**config.mk**
```make
export PLATFORM = ihp-sg13g2
export DESIGN_NAME = fetch_pc_unit
export DESIGN_NICKNAME = d
export VERILOG_FILES = /design/src/rtl/fetch_pc_unit.sv
export SDC_FILE = /design/constraint.sdc
export NUM_CORES = 1
export LEC_CHECK = 0
export BUFFER_PORTS_ARGS = -buffer_cell sg13g2_buf_2
export CAP_MARGIN = 20
export CORE_ASPECT_RATIO = 0.75
export CORE_MARGIN = 20
export CORE_UTILIZATION = 52
export DETAILED_ROUTE_END_ITERATION = 8
export PLACE_DENSITY = 0.86
export SLEW_MARGIN = 20
export SYNTH_ARGS = -nofsm -noshare
export SYNTH_HDL_FRONTEND = slang
export SYNTH_SLANG_ARGS = --single-unit
```
**constraint.sdc**
```tcl
create_clock -name clk -period 3.4 [get_ports clk]
set_input_delay 0.51 -clock clk [delete_from_list [all_inputs] [get_ports clk]]
set_output_delay 0.51 -clock clk [all_outputs]
set_load 0.05 [all_outputs]
```
**src/rtl/fetch_pc_unit.sv**
```systemverilog
// rtl/fetch_pc_unit.sv - PC holder and instruction fetch sequencer for the RV32I core
//
// Purpose:
//   Owns the architectural PC, issues one instruction-memory request per
//   instruction, latches the returned word and presents it to decode/execute.
//   When decode accepts the instruction, the PC loads the next-PC (dnpc)
//   computed downstream and the retired-instruction counter increments. A
//   misaligned dnpc is still loaded, but the unit raises a sticky error and
//   parks in TRAP until reset.
//
// Ports:
//   clk, rst_n         core clock, asynchronous active-low reset
//   dnpc               next PC for the presented instruction (used at issue handshake)
//   imem_req_valid/_ready, imem_addr     fetch request channel (addr == pc)
//   imem_rsp_valid, imem_rsp_data        fetch response channel
//   inst_valid/_ready, inst              instruction channel to decode/execute
//   pc                 PC of the instruction being fetched or presented
//   instret            count of accepted instructions (wraps at 32 bits)
//   misalign_err       sticky: a dnpc with bits [1:0] != 0 was taken

module fetch_pc_unit #(
  parameter logic [31:0] RESET_PC = 32'h0000_0000
) (
  input  logic        clk,
  input  logic        rst_n,
  input  logic [31:0] dnpc,
  output logic        imem_req_valid,
  input  logic        imem_req_ready,
  output logic [31:0] imem_addr,
  input  logic        imem_rsp_valid,
  input  logic [31:0] imem_rsp_data,
  output logic        inst_valid,
  input  logic        inst_ready,
  output logic [31:0] inst,
  output logic [31:0] pc,
  output logic [31:0] instret,
  output logic        misalign_err
);

  typedef enum logic [2:0] {
    S_IDLE  = 3'd0,
    S_FETCH = 3'd1,
    S_WAIT  = 3'd2,
    S_ISSUE = 3'd3,
    S_TRAP  = 3'd4
  } state_e;

  state_e      state_q, state_d;
  logic [31:0] pc_q, pc_d;
  logic [31:0] inst_q, inst_d;
  logic [31:0] instret_q, instret_d;
  logic        misalign_q, misalign_d;

  always_ff @(posedge clk or negedge rst_n) begin
    if (!rst_n) begin
      state_q    <= S_IDLE;
      pc_q       <= RESET_PC;
      inst_q     <= 32'h0;
      instret_q  <= 32'h0;
      misalign_q <= 1'b0;
    end else begin
      state_q    <= state_d;
      pc_q       <= pc_d;
      inst_q     <= inst_d;
      instret_q  <= instret_d;
      misalign_q <= misalign_d;
    end
  end

  always_comb begin
    state_d        = state_q;
    pc_d           = pc_q;
    inst_d         = inst_q;
    instret_d      = instret_q;
    misalign_d     = misalign_q;
    imem_req_valid = 1'b0;
    inst_valid     = 1'b0;

    unique case (state_q)
      S_IDLE: begin
        state_d = S_FETCH;
      end

      // Request is a pure function of state, so it stays up and the address
      // (pc_q) stays fixed until the memory accepts it.
      S_FETCH: begin
        imem_req_valid = 1'b1;
        if (imem_req_ready) begin
          state_d = S_WAIT;
        end
      end

      S_WAIT: begin
        if (imem_rsp_valid) begin
          inst_d  = imem_rsp_data;
          state_d = S_ISSUE;
        end
      end

      S_ISSUE: begin
        inst_valid = 1'b1;
        if (inst_ready) begin
          pc_d      = dnpc;
          instret_d = instret_q + 32'd1;
          if (dnpc[1:0] != 2'b00) begin
            // The bad target is still committed to pc so software can see it.
            misalign_d = 1'b1;
            state_d    = S_TRAP;
          end else begin
            state_d = S_FETCH;
          end
        end
      end

      S_TRAP: begin
        state_d = S_TRAP;
      end

      default: begin
        state_d = S_IDLE;
      end
    endcase
  end

  assign imem_addr    = pc_q;
  assign pc           = pc_q;
  assign inst         = inst_q;
  assign instret      = instret_q;
  assign misalign_err = misalign_q;

endmodule

```
### Word-level counts from Yosys, hierarchy flattened

Index checks and enable logic that the tools add are counted.

* register bits: 100
* bits of input ports: 69
* output and inout bits: 131
* word-level logic and storage cells: 26

* $add $sub $neg: 1
* eq/ne operators: 7
* multiplexer cells: 7
* reduce and logical (&&, ||, !) cells: 6

Operator list (count)
* adder 32 x 1 -> 32 bit, second input constant: 1
* case mux 3 bit (5 select lines): 1
* two-way mux 3 bit: 4
* == test 3 x 2 -> 1 bit, second input constant: 2
* inequality test 2 bit, second input constant: 3
* AND reduction 3 bit: 2
* AND reduction 2 bit: 2
* == test 3 x 1 -> 1 bit, second input constant: 1
* == test 3 bit, second input constant: 1
* zero test 3 bit: 1
* two-way mux 1 bit: 2
* nonzero test 2 bit: 1

### Logic depth before layout (Yosys ltp)

Gate-level depths: netlist of run 1.

* depth in word-level cells: 4
* gate-level depth with buffers: 7

### Worst setup path after synthesis of run 1

Ideal clock, no wire load.

* kind: input -> register
* start point: input port inst_ready
* end point: register instret_q[17], in the netlist instret[17]
* library setup time: 0.130 ns
* data arrival time: 1.436 ns
* slack: 1.834 ns
* stages on the path: 5
* path buffers: 0
* path through: and2_1 > nand4_1 > nor4_2 > nand4_1 > xnor2_1

* word-level cells in the longest chain between the ends: 1

RTL lines
* start, declared: line 33 `input logic inst_ready,`
* AND reduction 2 bit (no source line)
* end signal, assigned: line 65 `instret_q <= instret_d;`
* end, declared: line 51 `logic [31:0] instret_q, instret_d;`

No other way between the ends.
A chain may end at the register's enable or synchronous reset.

### Worst setup path in the final report of run 1

* start point: register state_q[2]
* end point: register inst_q[16], in the netlist inst[16]

* word-level cells in the longest chain between the ends: 2

RTL lines
* start, declared: line 48 `state_e state_q, state_d;`
* start signal, assigned: line 62 `state_q <= state_d;`
* == test 3 x 2 -> 1 bit: line 79 `unique case (state_q)`
* AND reduction 2 bit (no source line)
* end signal, assigned: line 64 `inst_q <= inst_d;`
* end, declared: line 50 `logic [31:0] inst_q, inst_d;`

No other way between the ends.

==> results by group, run 1 <==
Worst setup path
  – Worst EP arrival: 1.81 ns
  – Setup crit end kind: flip-flop
  – CP startpoint kind: flip-flop
  – Worst Path Required: between 3 and 4 ns
  – Worst-path fanout max: 8
  – Crit path kind: flip-flop to flip-flop

STA
  – Max-fanout violation count: 1
  – Final setup margin: 1.81 ns
  – Setup violators final: 0
  – FMAX: 627 MHz
  – Ratio of final minimum period to clock period: 0.469
  – Slew @ Worst Pin: 0.607 ns
  – Hold Fails Final Rpt: 0
  – Max-slew headroom: 0.758
  – Slew Viols, Final: 0
  – Fin crit period: 1.59 ns
  – Total negative slack: 0 ns
  – Unrepaired setup endpoints after global routing: no
  – Skew final: 0.00413 ns

Placed design
  – Dpl ws: 1.51 ns
  – Placement-stage cell area: 0.00919 mm²
  – GP Congestion: 0.597
  – HPWL after DPL: 13600 µm
  – I/O Buffers: 199

Synth
  – Top-area cell type share of the netlist area: 0.652
  – Syn_area_per_cell: 24.1 µm²
  – Synth unique cells: 26
  – Syn. warnings: 1
  – Cell Area, Synth: roughly 0.0075 mm²
  – Cells after Synth: 312
  – Most instantiated cells after synthesis: dfrbpq_1, mux2_1, buf_1
  – Synth top area cells: dfrbpq_1, mux2_1, xnor2_1
  – Count leader, synth: dfrbpq_1
  – Predominant post-synthesis flop cell: dfrbpq_1
  – Area leader, netlist: dfrbpq_1
  – #FFs+latches synth: 100
  – Sequential area share after synthesis: 0.652
  – Post-Syn Nets: 381

Clocking
  – CTS H-Tree Depth: 4
  – Total CTS buffers: 17
  – PostCTS Resize Cnt: 0
  – Clk sinks: 100
  – Clock insertion delay at the later pin of the skew report: 0.34 ns
  – Setup Buffers After CTS: 0
  – Root Driver: buf_4
  – Hold Buf Count CTS: 0
  – Clock Pin Slew Worst Setup and Hold Paths: 0.04 ns
  – CTS tree: built
  – Clock buffer depth: 2

Global route
  – Initial antenna violation count: 0
  – Largest net degree at the start of global routing: 17
  – Gr usage total: 0.0845
  – Vias in the first global route: 3143
  – First-pass GRT wire length: 24000 µm
  – GRT overflow: 0

Outcome
  – Status: complete, but fails checks
  – Violations in the final reports: max-fanout violations

Layout
  – Reg area: between 0.004 and 0.005 mm²
  – Final Cell Area: 0.00965 mm²
  – Area growth syn-to-layout: 28.4%
  – NumNets Final: 581
  – Antenna Cells: 0
  – # fillers: 574
  – Footprint of the multi-input gates: 0.00228 mm²
  – Share of cells above drive strength 1: 0.420

Floorplan
  – # Taps: 0
  – Die height: 144 µm
  – Die area: 0.0258 mm²
  – Core ar.: around 0.014 mm²
  – Initial Utilization: 0.553
  – Die width: 179 µm
  – Ports: 200
  – # rows: 26

Run
  – Max cap viols: 0

Route
  – WL Metal3: about 8000 µm
  – Vias: between 2000 and 3000
  – Iter 0 DRT Violations: 147
  – Drt total wl: 16700 µm
  – DRT Metal2 WL: 8650 µm
  – Vias/cell: roughly 5.5
  – DR top layer: Metal4
  – DRT Pass-1 Iters: 4
  – Post-route ant nets: 0
  – # DRC: 0
  – DR WL/cell: 31.9 µm
  – Metal4 WL: ~120 µm

Pwr
  – Leak Pwr: 0.323 µW
  – Worst VDD drop: 3920 µV
  – Cell Pwr Density: 512 mW/mm²

Min path
  – Worst hold path class: flip-flop to flip-flop
-- area by class of cell --
cell class,instances,share of cell area
Sequential cell,100,0.508
Multi-Input combinational cell,163,0.236
Timing Repair Buffer,223,0.205
Clock buffer,17,0.0406
Clock inverter,12,0.00677
Inverter,7,0.00395
-- cell families after synthesis --
group           synth area share
xor+xnor                  0.0618
buf+inv                   0.0456
compound gates           0.00699
flops                      0.652
simple gates              0.0794
mux                        0.154
-- flip-flops by register name (all words and copies together), names as in the netlist --
signal / flops
imem_addr: 32
inst: 32
instret: 32
misalign_err: 1
state_q: 3
-- worst paths after layout --
check                            start     endpoint  slack (ns)  cells past startpoint
setup / recovery            state_q[2]     inst[16]        1.81                      4
hold / removal             instret[23]  instret[23]        0.29                      1
setup reg to reg            state_q[2]     inst[16]        1.81                      4
hold reg to reg            instret[23]  instret[23]        0.29                      1
max in group asynchronous        rst_n     inst[23]        2.11                      5
min in group asynchronous        rst_n     inst[18]        0.41                      1
-- cells in the final DEF (no fill, tap or decap), drive strengths merged, types with 7 or more instances in the layout --
master / count
mux2: 64
xnor2: 22
nand3: 11
dfrbpq: 100
buf: 240
nand2: 10
inv: 19
nor2: 7
xor2: 10
-- critical path, cell delays in order, from the launching register on --
cell and delay [ns]:
dfrbpq_1 0.23, nand2b_1 0.17, nor3_1 0.51, buf_1 0.34, mux2_1 0.22
-- per-layer routing --
| metal | vias to the layer above | track usage |
|---|---|---|
| Metal4 | 0 | 0 |
| Metal2 | 1337 | 0.204 |
| Metal3 | 24 | 0.140 |
| Metal5 | - | 0 |
| Metal1 | 1535 | - |
-- report_power, final --
part / internal, µW / switching, µW / total, µW
clock: 366 / 289 / 655
combinational: 608 / 1330 / 1940
sequential: 2160 / 190 / 2350
total: 3130 / 1810 / 4940
-- through the flow --
stage | util | cells | power [µW] | hold slack [ns]
after floorplan | - | 312 | 3730 | 0.292
after global placement | 0.677 | 493 | 4270 | 0.267
after detailed placement | 0.677 | 493 | 4300 | 0.281
after CTS | 0.710 | 522 | 4970 | 0.292
after global routing | 0.710 | 522 | 5100 | 0.295
final | 0.710 | 522 | 4940 | 0.287
No activity file was read; power rests on OpenSTA's default activity.
==> run 2: changes to the inputs <==
--- a/config.mk
+++ b/config.mk
@@ -9,9 +9,9 @@
 export CAP_MARGIN = 20
 export CORE_ASPECT_RATIO = 0.75
 export CORE_MARGIN = 20
-export CORE_UTILIZATION = 52
+export CORE_UTILIZATION = 48
 export DETAILED_ROUTE_END_ITERATION = 8
-export PLACE_DENSITY = 0.86
+export PLACE_DENSITY = 0.8
 export SLEW_MARGIN = 20
 export SYNTH_ARGS = -nofsm -noshare
 export SYNTH_HDL_FRONTEND = slang
==> constraint.sdc (replaced) <==
create_clock -name clk -period 1.6 [get_ports clk]
set_input_delay 0.24 -clock clk [delete_from_list [all_inputs] [get_ports clk]]
set_output_delay 0.24 -clock clk [all_outputs]
set_load 0.05 [all_outputs]
==> run 2 against run 1 <==
Net effect:
- the run still ends with max-fanout violations unresolved
- global-route usage is 0.52 points lower
- flip-flop and latch count stayed put
- wire length is 1.2% lower
- combinational power is 110% higher
- largest cell class unchanged
- largest power group unchanged
- highest routed layer unchanged
==> results by group, run 2 (same netlist as run 1, synthesis figures left out) <==
Min path
  – Worst Hold Depth: 2
  – Worst hold path class: primary input to flip-flop
  – Hold path startpoint: imem_req_ready

Pwr
  – Overall power: 11400 µW
  – Leak Pwr: 0.378 µW
  – Cell Pwr Density: 1130 mW/mm²
  – Worst VDD drop: 10600 µV

Worst setup path
  – Setup crit start: state_q[1]
  – Worst r2r src: state_q[1]
  – Worst Path Required: about 1.8 ns
  – Worst-path fanout max: 8
  – Setup crit end kind: flip-flop
  – Worst reg-to-reg path cell count: 5
  – CP startpoint kind: flip-flop
  – Reg2Reg Setup Slack: 0.21 ns
  – Crit path kind: flip-flop to flip-flop
  – Worst EP arrival: 1.55 ns

Placed design
  – HPWL after DPL: ~14000 µm
  – GP Congestion: 0.593
  – I/O Buffers: about 200
  – Dpl ws: 0.187 ns

Global route
  – Initial antenna violation count: 0
  – Gr usage total: 0.0793
  – GRT overflow: 0
  – Largest net degree at the start of global routing: 17
  – Vias in the first global route: 3195
  – First-pass GRT wire length: between 20000 and 25000 µm

STA
  – Ratio of final minimum period to clock period: 0.867
  – Slew @ Worst Pin: 0.376 ns
  – Max-fanout violation count: 1
  – Max-slew headroom: 0.850
  – Skew final: between 0.007 and 0.008 ns
  – Total negative slack: 0 ns
  – Setup violators final: 0
  – Fin crit period: ~1.4 ns
  – Hold slack: 0.126 ns
  – Unrepaired setup endpoints after global routing: no
  – Final setup margin: about 0.21 ns
  – Slew Viols, Final: 0
  – Hold Fails Final Rpt: 0
  – FMAX: 721 MHz

Floorplan
  – Die height: 148 µm
  – # Taps: 0
  – Ports: 200
  – Core ar.: between 0.01 and 0.015 mm²
  – # rows: 27
  – Die area: around 0.027 mm²
  – Initial Utilization: 0.511
  – Die width: ~180 µm

Layout
  – Area growth syn-to-layout: 34.2%
  – Most frequent cells in the layout: buf_2, dfrbpq_1, mux2_1
  – NumNets Final: between 500 and 600
  – Antenna Cells: 0
  – Final core occ: 0.686
  – Commonest non-fill, non-tap cell in the layout: buf_2
  – Share of cells above drive strength 1: 0.421

Clocking
  – Root Driver: buf_8
  – Hold Buf Count CTS: 0
  – PostCTS Resize Cnt: 0
  – CTS tree: built
  – Clock Pin Slew Worst Setup and Hold Paths: 0.03 ns
  – Total CTS buffers: 17
  – Clk sinks: 100
  – Setup Buffers After CTS: 0
  – Clock insertion delay at the later pin of the skew report: 0.29 ns
  – CTS H-Tree Depth: 4
  – Clock buffer depth: 2

Route
  – Vias: 2899
  – Iter 0 DRT Violations: just under 100
  – # DRC: 0
  – Drt total wl: between 15000 and 20000 µm
  – DRT Pass-1 Iters: 4
  – Post-route ant nets: 0
  – Vias/cell: ~5.5
  – DR WL/cell: 31.1 µm

Outcome
  – Violations in the final reports: max-fanout violations
  – Status: complete, but fails checks

Run
  – Max cap viols: 0
-- run 2: changes by cell type in the layout (fill, tap and decap cells not counted) --
cell / previous run / this run
buf_16: 0 / 16
buf_8: 16 / 2
buf_1: 24 / 28
buf_2: 199 / 202
buf_4: 1 / 0
-- run 2: worst paths after layout --
kind / end
max: instret[17]
min in group asynchronous: inst[16]
max reg2reg: instret[17]
min: state_q[0]
max in group asynchronous: inst[5]
min reg2reg: instret[31]
-- run 2: metal layers --
layer / routed length, µm / global-route usage / up-vias
Metal5: 0 / 0 / -
Metal4: 115 / 0 / 0
Metal1: - / - / 1543
Metal2: 8380 / 0.190 / 1339
Metal3: 7960 / 0.134 / 17
-- run 2: stage by stage --
step | instance area, µm² | std cells
after floorplan | 7520 | 312
after global placement | 9270 | 501
after detailed placement | 9270 | 501
after CTS | 10100 | 530
after global routing | 10100 | 530
final | 10100 | 530
-- run 2: layout make-up --
cell class	instances	area (µm²)
sequential	100	4900
fill	619	4610
multi-input combinational	163	2280
timing repair buffer	231	2060
clock buffer	17	749
clock inverter	12	65.3
inverter	7	38.1
-- run 2: worst max-delay path, stage by stage, from the launching register on --
cell and delay (ns):
dfrbpq_1 0.23, nor2b_2 0.15, nand4_1 0.20, nor4_2 0.37
nand4_1 0.20, xnor2_1 0.12
-- run 2: where the power goes --
| group | internal, µW | switching (µW) |
|---|---|---|
| clock network | 1520 | 737 |
| registers | 4590 | 382 |
| logic | 1310 | 2820 |
| total | 7420 | 3940 |
==> run 3: changes to the inputs <==
--- a/config.mk
+++ b/config.mk
@@ -7,11 +7,13 @@
 export LEC_CHECK = 0
 export BUFFER_PORTS_ARGS = -buffer_cell sg13g2_buf_2
 export CAP_MARGIN = 20
+export CELL_PAD_IN_SITES_DETAIL_PLACEMENT = 0
+export CELL_PAD_IN_SITES_GLOBAL_PLACEMENT = 1
 export CORE_ASPECT_RATIO = 0.75
 export CORE_MARGIN = 20
-export CORE_UTILIZATION = 48
+export CORE_UTILIZATION = 39
 export DETAILED_ROUTE_END_ITERATION = 8
-export PLACE_DENSITY = 0.8
+export PLACE_DENSITY = 0.81
 export SLEW_MARGIN = 20
 export SYNTH_ARGS = -nofsm -noshare
 export SYNTH_HDL_FRONTEND = slang
==> run 3 against run 2 <==
Net effect:
- the flow still finishes with violations (max-fanout violations)
- first-iteration DRC count up 29%
- critical path depth unchanged
- wire length up 0.74%
- global-route usage down 1.1 points
- register-to-register slack barely moved
- worst hold slack lost 0.0057 ns
- sequential power about the same
- final cell count up 0.38%
- largest power group unchanged
- highest routed layer unchanged
==> results by group, run 3 (same netlist as run 1, synthesis figures left out) <==
Outcome
  – Status: complete, but fails checks
  – Violations in the final reports: max-fanout violations

Floorplan
  – Die width: approximately 200 µm
  – Initial Utilization: 0.401
  – Die height: 160 µm
  – Core ar.: approximately 0.019 mm²
  – # rows: 31
  – # Taps: 0
  – Die area: 0.0321 mm²
  – Ports: 200

Route
  – Iter 0 DRT Violations: 128
  – DRT Pass-1 Iters: 4
  – Vias/cell: 5.46
  – Vias: between 2000 and 3000
  – DR WL/cell: around 31 µm
  – Drt total wl: 16600 µm
  – # DRC: 0
  – Post-route ant nets: 0

Worst setup path
  – Critical Path Slowest Stage Cell: or4_1
  – Crit path kind: flip-flop to flip-flop
  – Setup crit end kind: flip-flop
  – Crit path buffers/inverters: 0
  – Critical path's largest stage delay: 0.37 ns
  – Critical-path cell list: nor2b_2, nand4_1, or4_1, nor3_1, xor2_1
  – Worst EP arrival: 1.56 ns
  – CP startpoint kind: flip-flop
  – Worst-path fanout max: 6
  – CP top delay family: simple AND/OR/NAND/NOR gates
  – Worst Path Required: 1.78 ns

Layout
  – Antenna Cells: 0
  – # fillers: 967
  – NumNets Final: 591
  – Most frequent cells in the layout: buf_2, dfrbpq_1, mux2_1
  – Share of cells above drive strength 1: 0.419
  – Final core occ: 0.539
  – Commonest non-fill, non-tap cell in the layout: buf_2
  – Area growth syn-to-layout: 34.2%

Clocking
  – CTS tree: built
  – Clock Pin Slew Worst Setup and Hold Paths: 0.03 ns
  – Hold Buf Count CTS: 0
  – Clock buffer depth: 2
  – PostCTS Resize Cnt: 0
  – CTS H-Tree Depth: 4
  – Clk sinks: 100
  – Root Driver: buf_8
  – Total CTS buffers: 17
  – Clock insertion delay at the later pin of the skew report: 0.30 ns

STA
  – Hold Fails Final Rpt: 0
  – Hold slack: ~0.12 ns
  – Fin crit period: approximately 1.4 ns
  – Total negative slack: 0 ns
  – Max-fanout violation count: 1
  – Max-slew headroom: 0.889
  – Slew @ Worst Pin: 0.278 ns
  – Unrepaired setup endpoints after global routing: no
  – Slew Viols, Final: 0
  – FMAX: between 700 and 800 MHz
  – Ratio of final minimum period to clock period: 0.867
  – Skew final: 0.00842 ns
  – Setup violators final: 0

Pwr
  – Worst VDD drop: between 15000 and 20000 µV
  – Cell Pwr Density: between 1000 and 1500 mW/mm²
  – Leak Pwr: 0.622 µW
  – Overall power: 11300 µW

Global route
  – Initial antenna violation count: 0
  – Gr usage total: 0.0683
  – GRT overflow: 0
  – Vias in the first global route: between 3000 and 4000
  – Largest net degree at the start of global routing: 17
  – First-pass GRT wire length: 24000 µm

Run
  – Max cap viols: 0

Min path
  – Worst hold path class: primary input to flip-flop

Placed design
  – HPWL after DPL: 13700 µm
  – I/O Buffers: 199
  – GP Congestion: 0.577
[run 3: cell types whose count changed in the layout (fill, tap and decap cells not counted)]
cell   before  now
buf_8       2    1
buf_2     202  203
buf_1      28   30
[run 3: worst paths after layout]
path                           startpoint     endpoint  slack, ns  cells past startpoint
setup / recovery               state_q[1]  instret[31]       0.21                      5
hold / removal             imem_req_ready   state_q[0]       0.12                      2
setup reg to reg               state_q[1]  instret[31]       0.21                      5
hold reg to reg               instret[31]  instret[31]       0.28                      1
max in group asynchronous           rst_n  instret[11]       0.88                      3
min in group asynchronous           rst_n     inst[12]       0.18                      1
[run 3: routing by layer]
| metal | vias up | wire length, µm | GRT usage |
|---|---|---|---|
| Metal2 | 1354 | 8240 | 0.152 |
| Metal4 | 0 | 31 | 0 |
| Metal5 | - | 0 | 0 |
| Metal1 | 1543 | - | - |
| Metal3 | 9 | 8310 | 0.124 |
[run 3: repair_timing]
item                                    in CTS  in global routing
endpoints found under the hold margin        0                  0
setup buffers                                0                  3
endpoints found under the setup margin       0                  2
[run 3: area by class of cell]
type	instances	area [µm²]	share of cell area
inverters	7	38.1	0.00378
clock buffers	17	749	0.0743
flip-flops and latches	100	4900	0.486
multi-input cells	163	2280	0.226
repair buffers	233	2060	0.204
clock inverters	12	65.3	0.00648
[run 3: where the power goes]
| group | switching, µW | internal, µW |
|---|---|---|
| clock network | 726 | 1520 |
| registers | 381 | 4590 |
| logic | 2800 | 1300 |
| total | 3910 | 7410 |
[run 3: stage by stage]
stage | std cells | setup slack [ns] | area [µm²]
global route | 532 | 0.0537 | 10100
floorplan | 312 | 0.224 | 7520
CTS | 529 | 0.110 | 10100
global placement | 500 | 0.125 | 9250
detailed placement | 500 | 0.0725 | 9250
finish | 532 | 0.213 | 10100
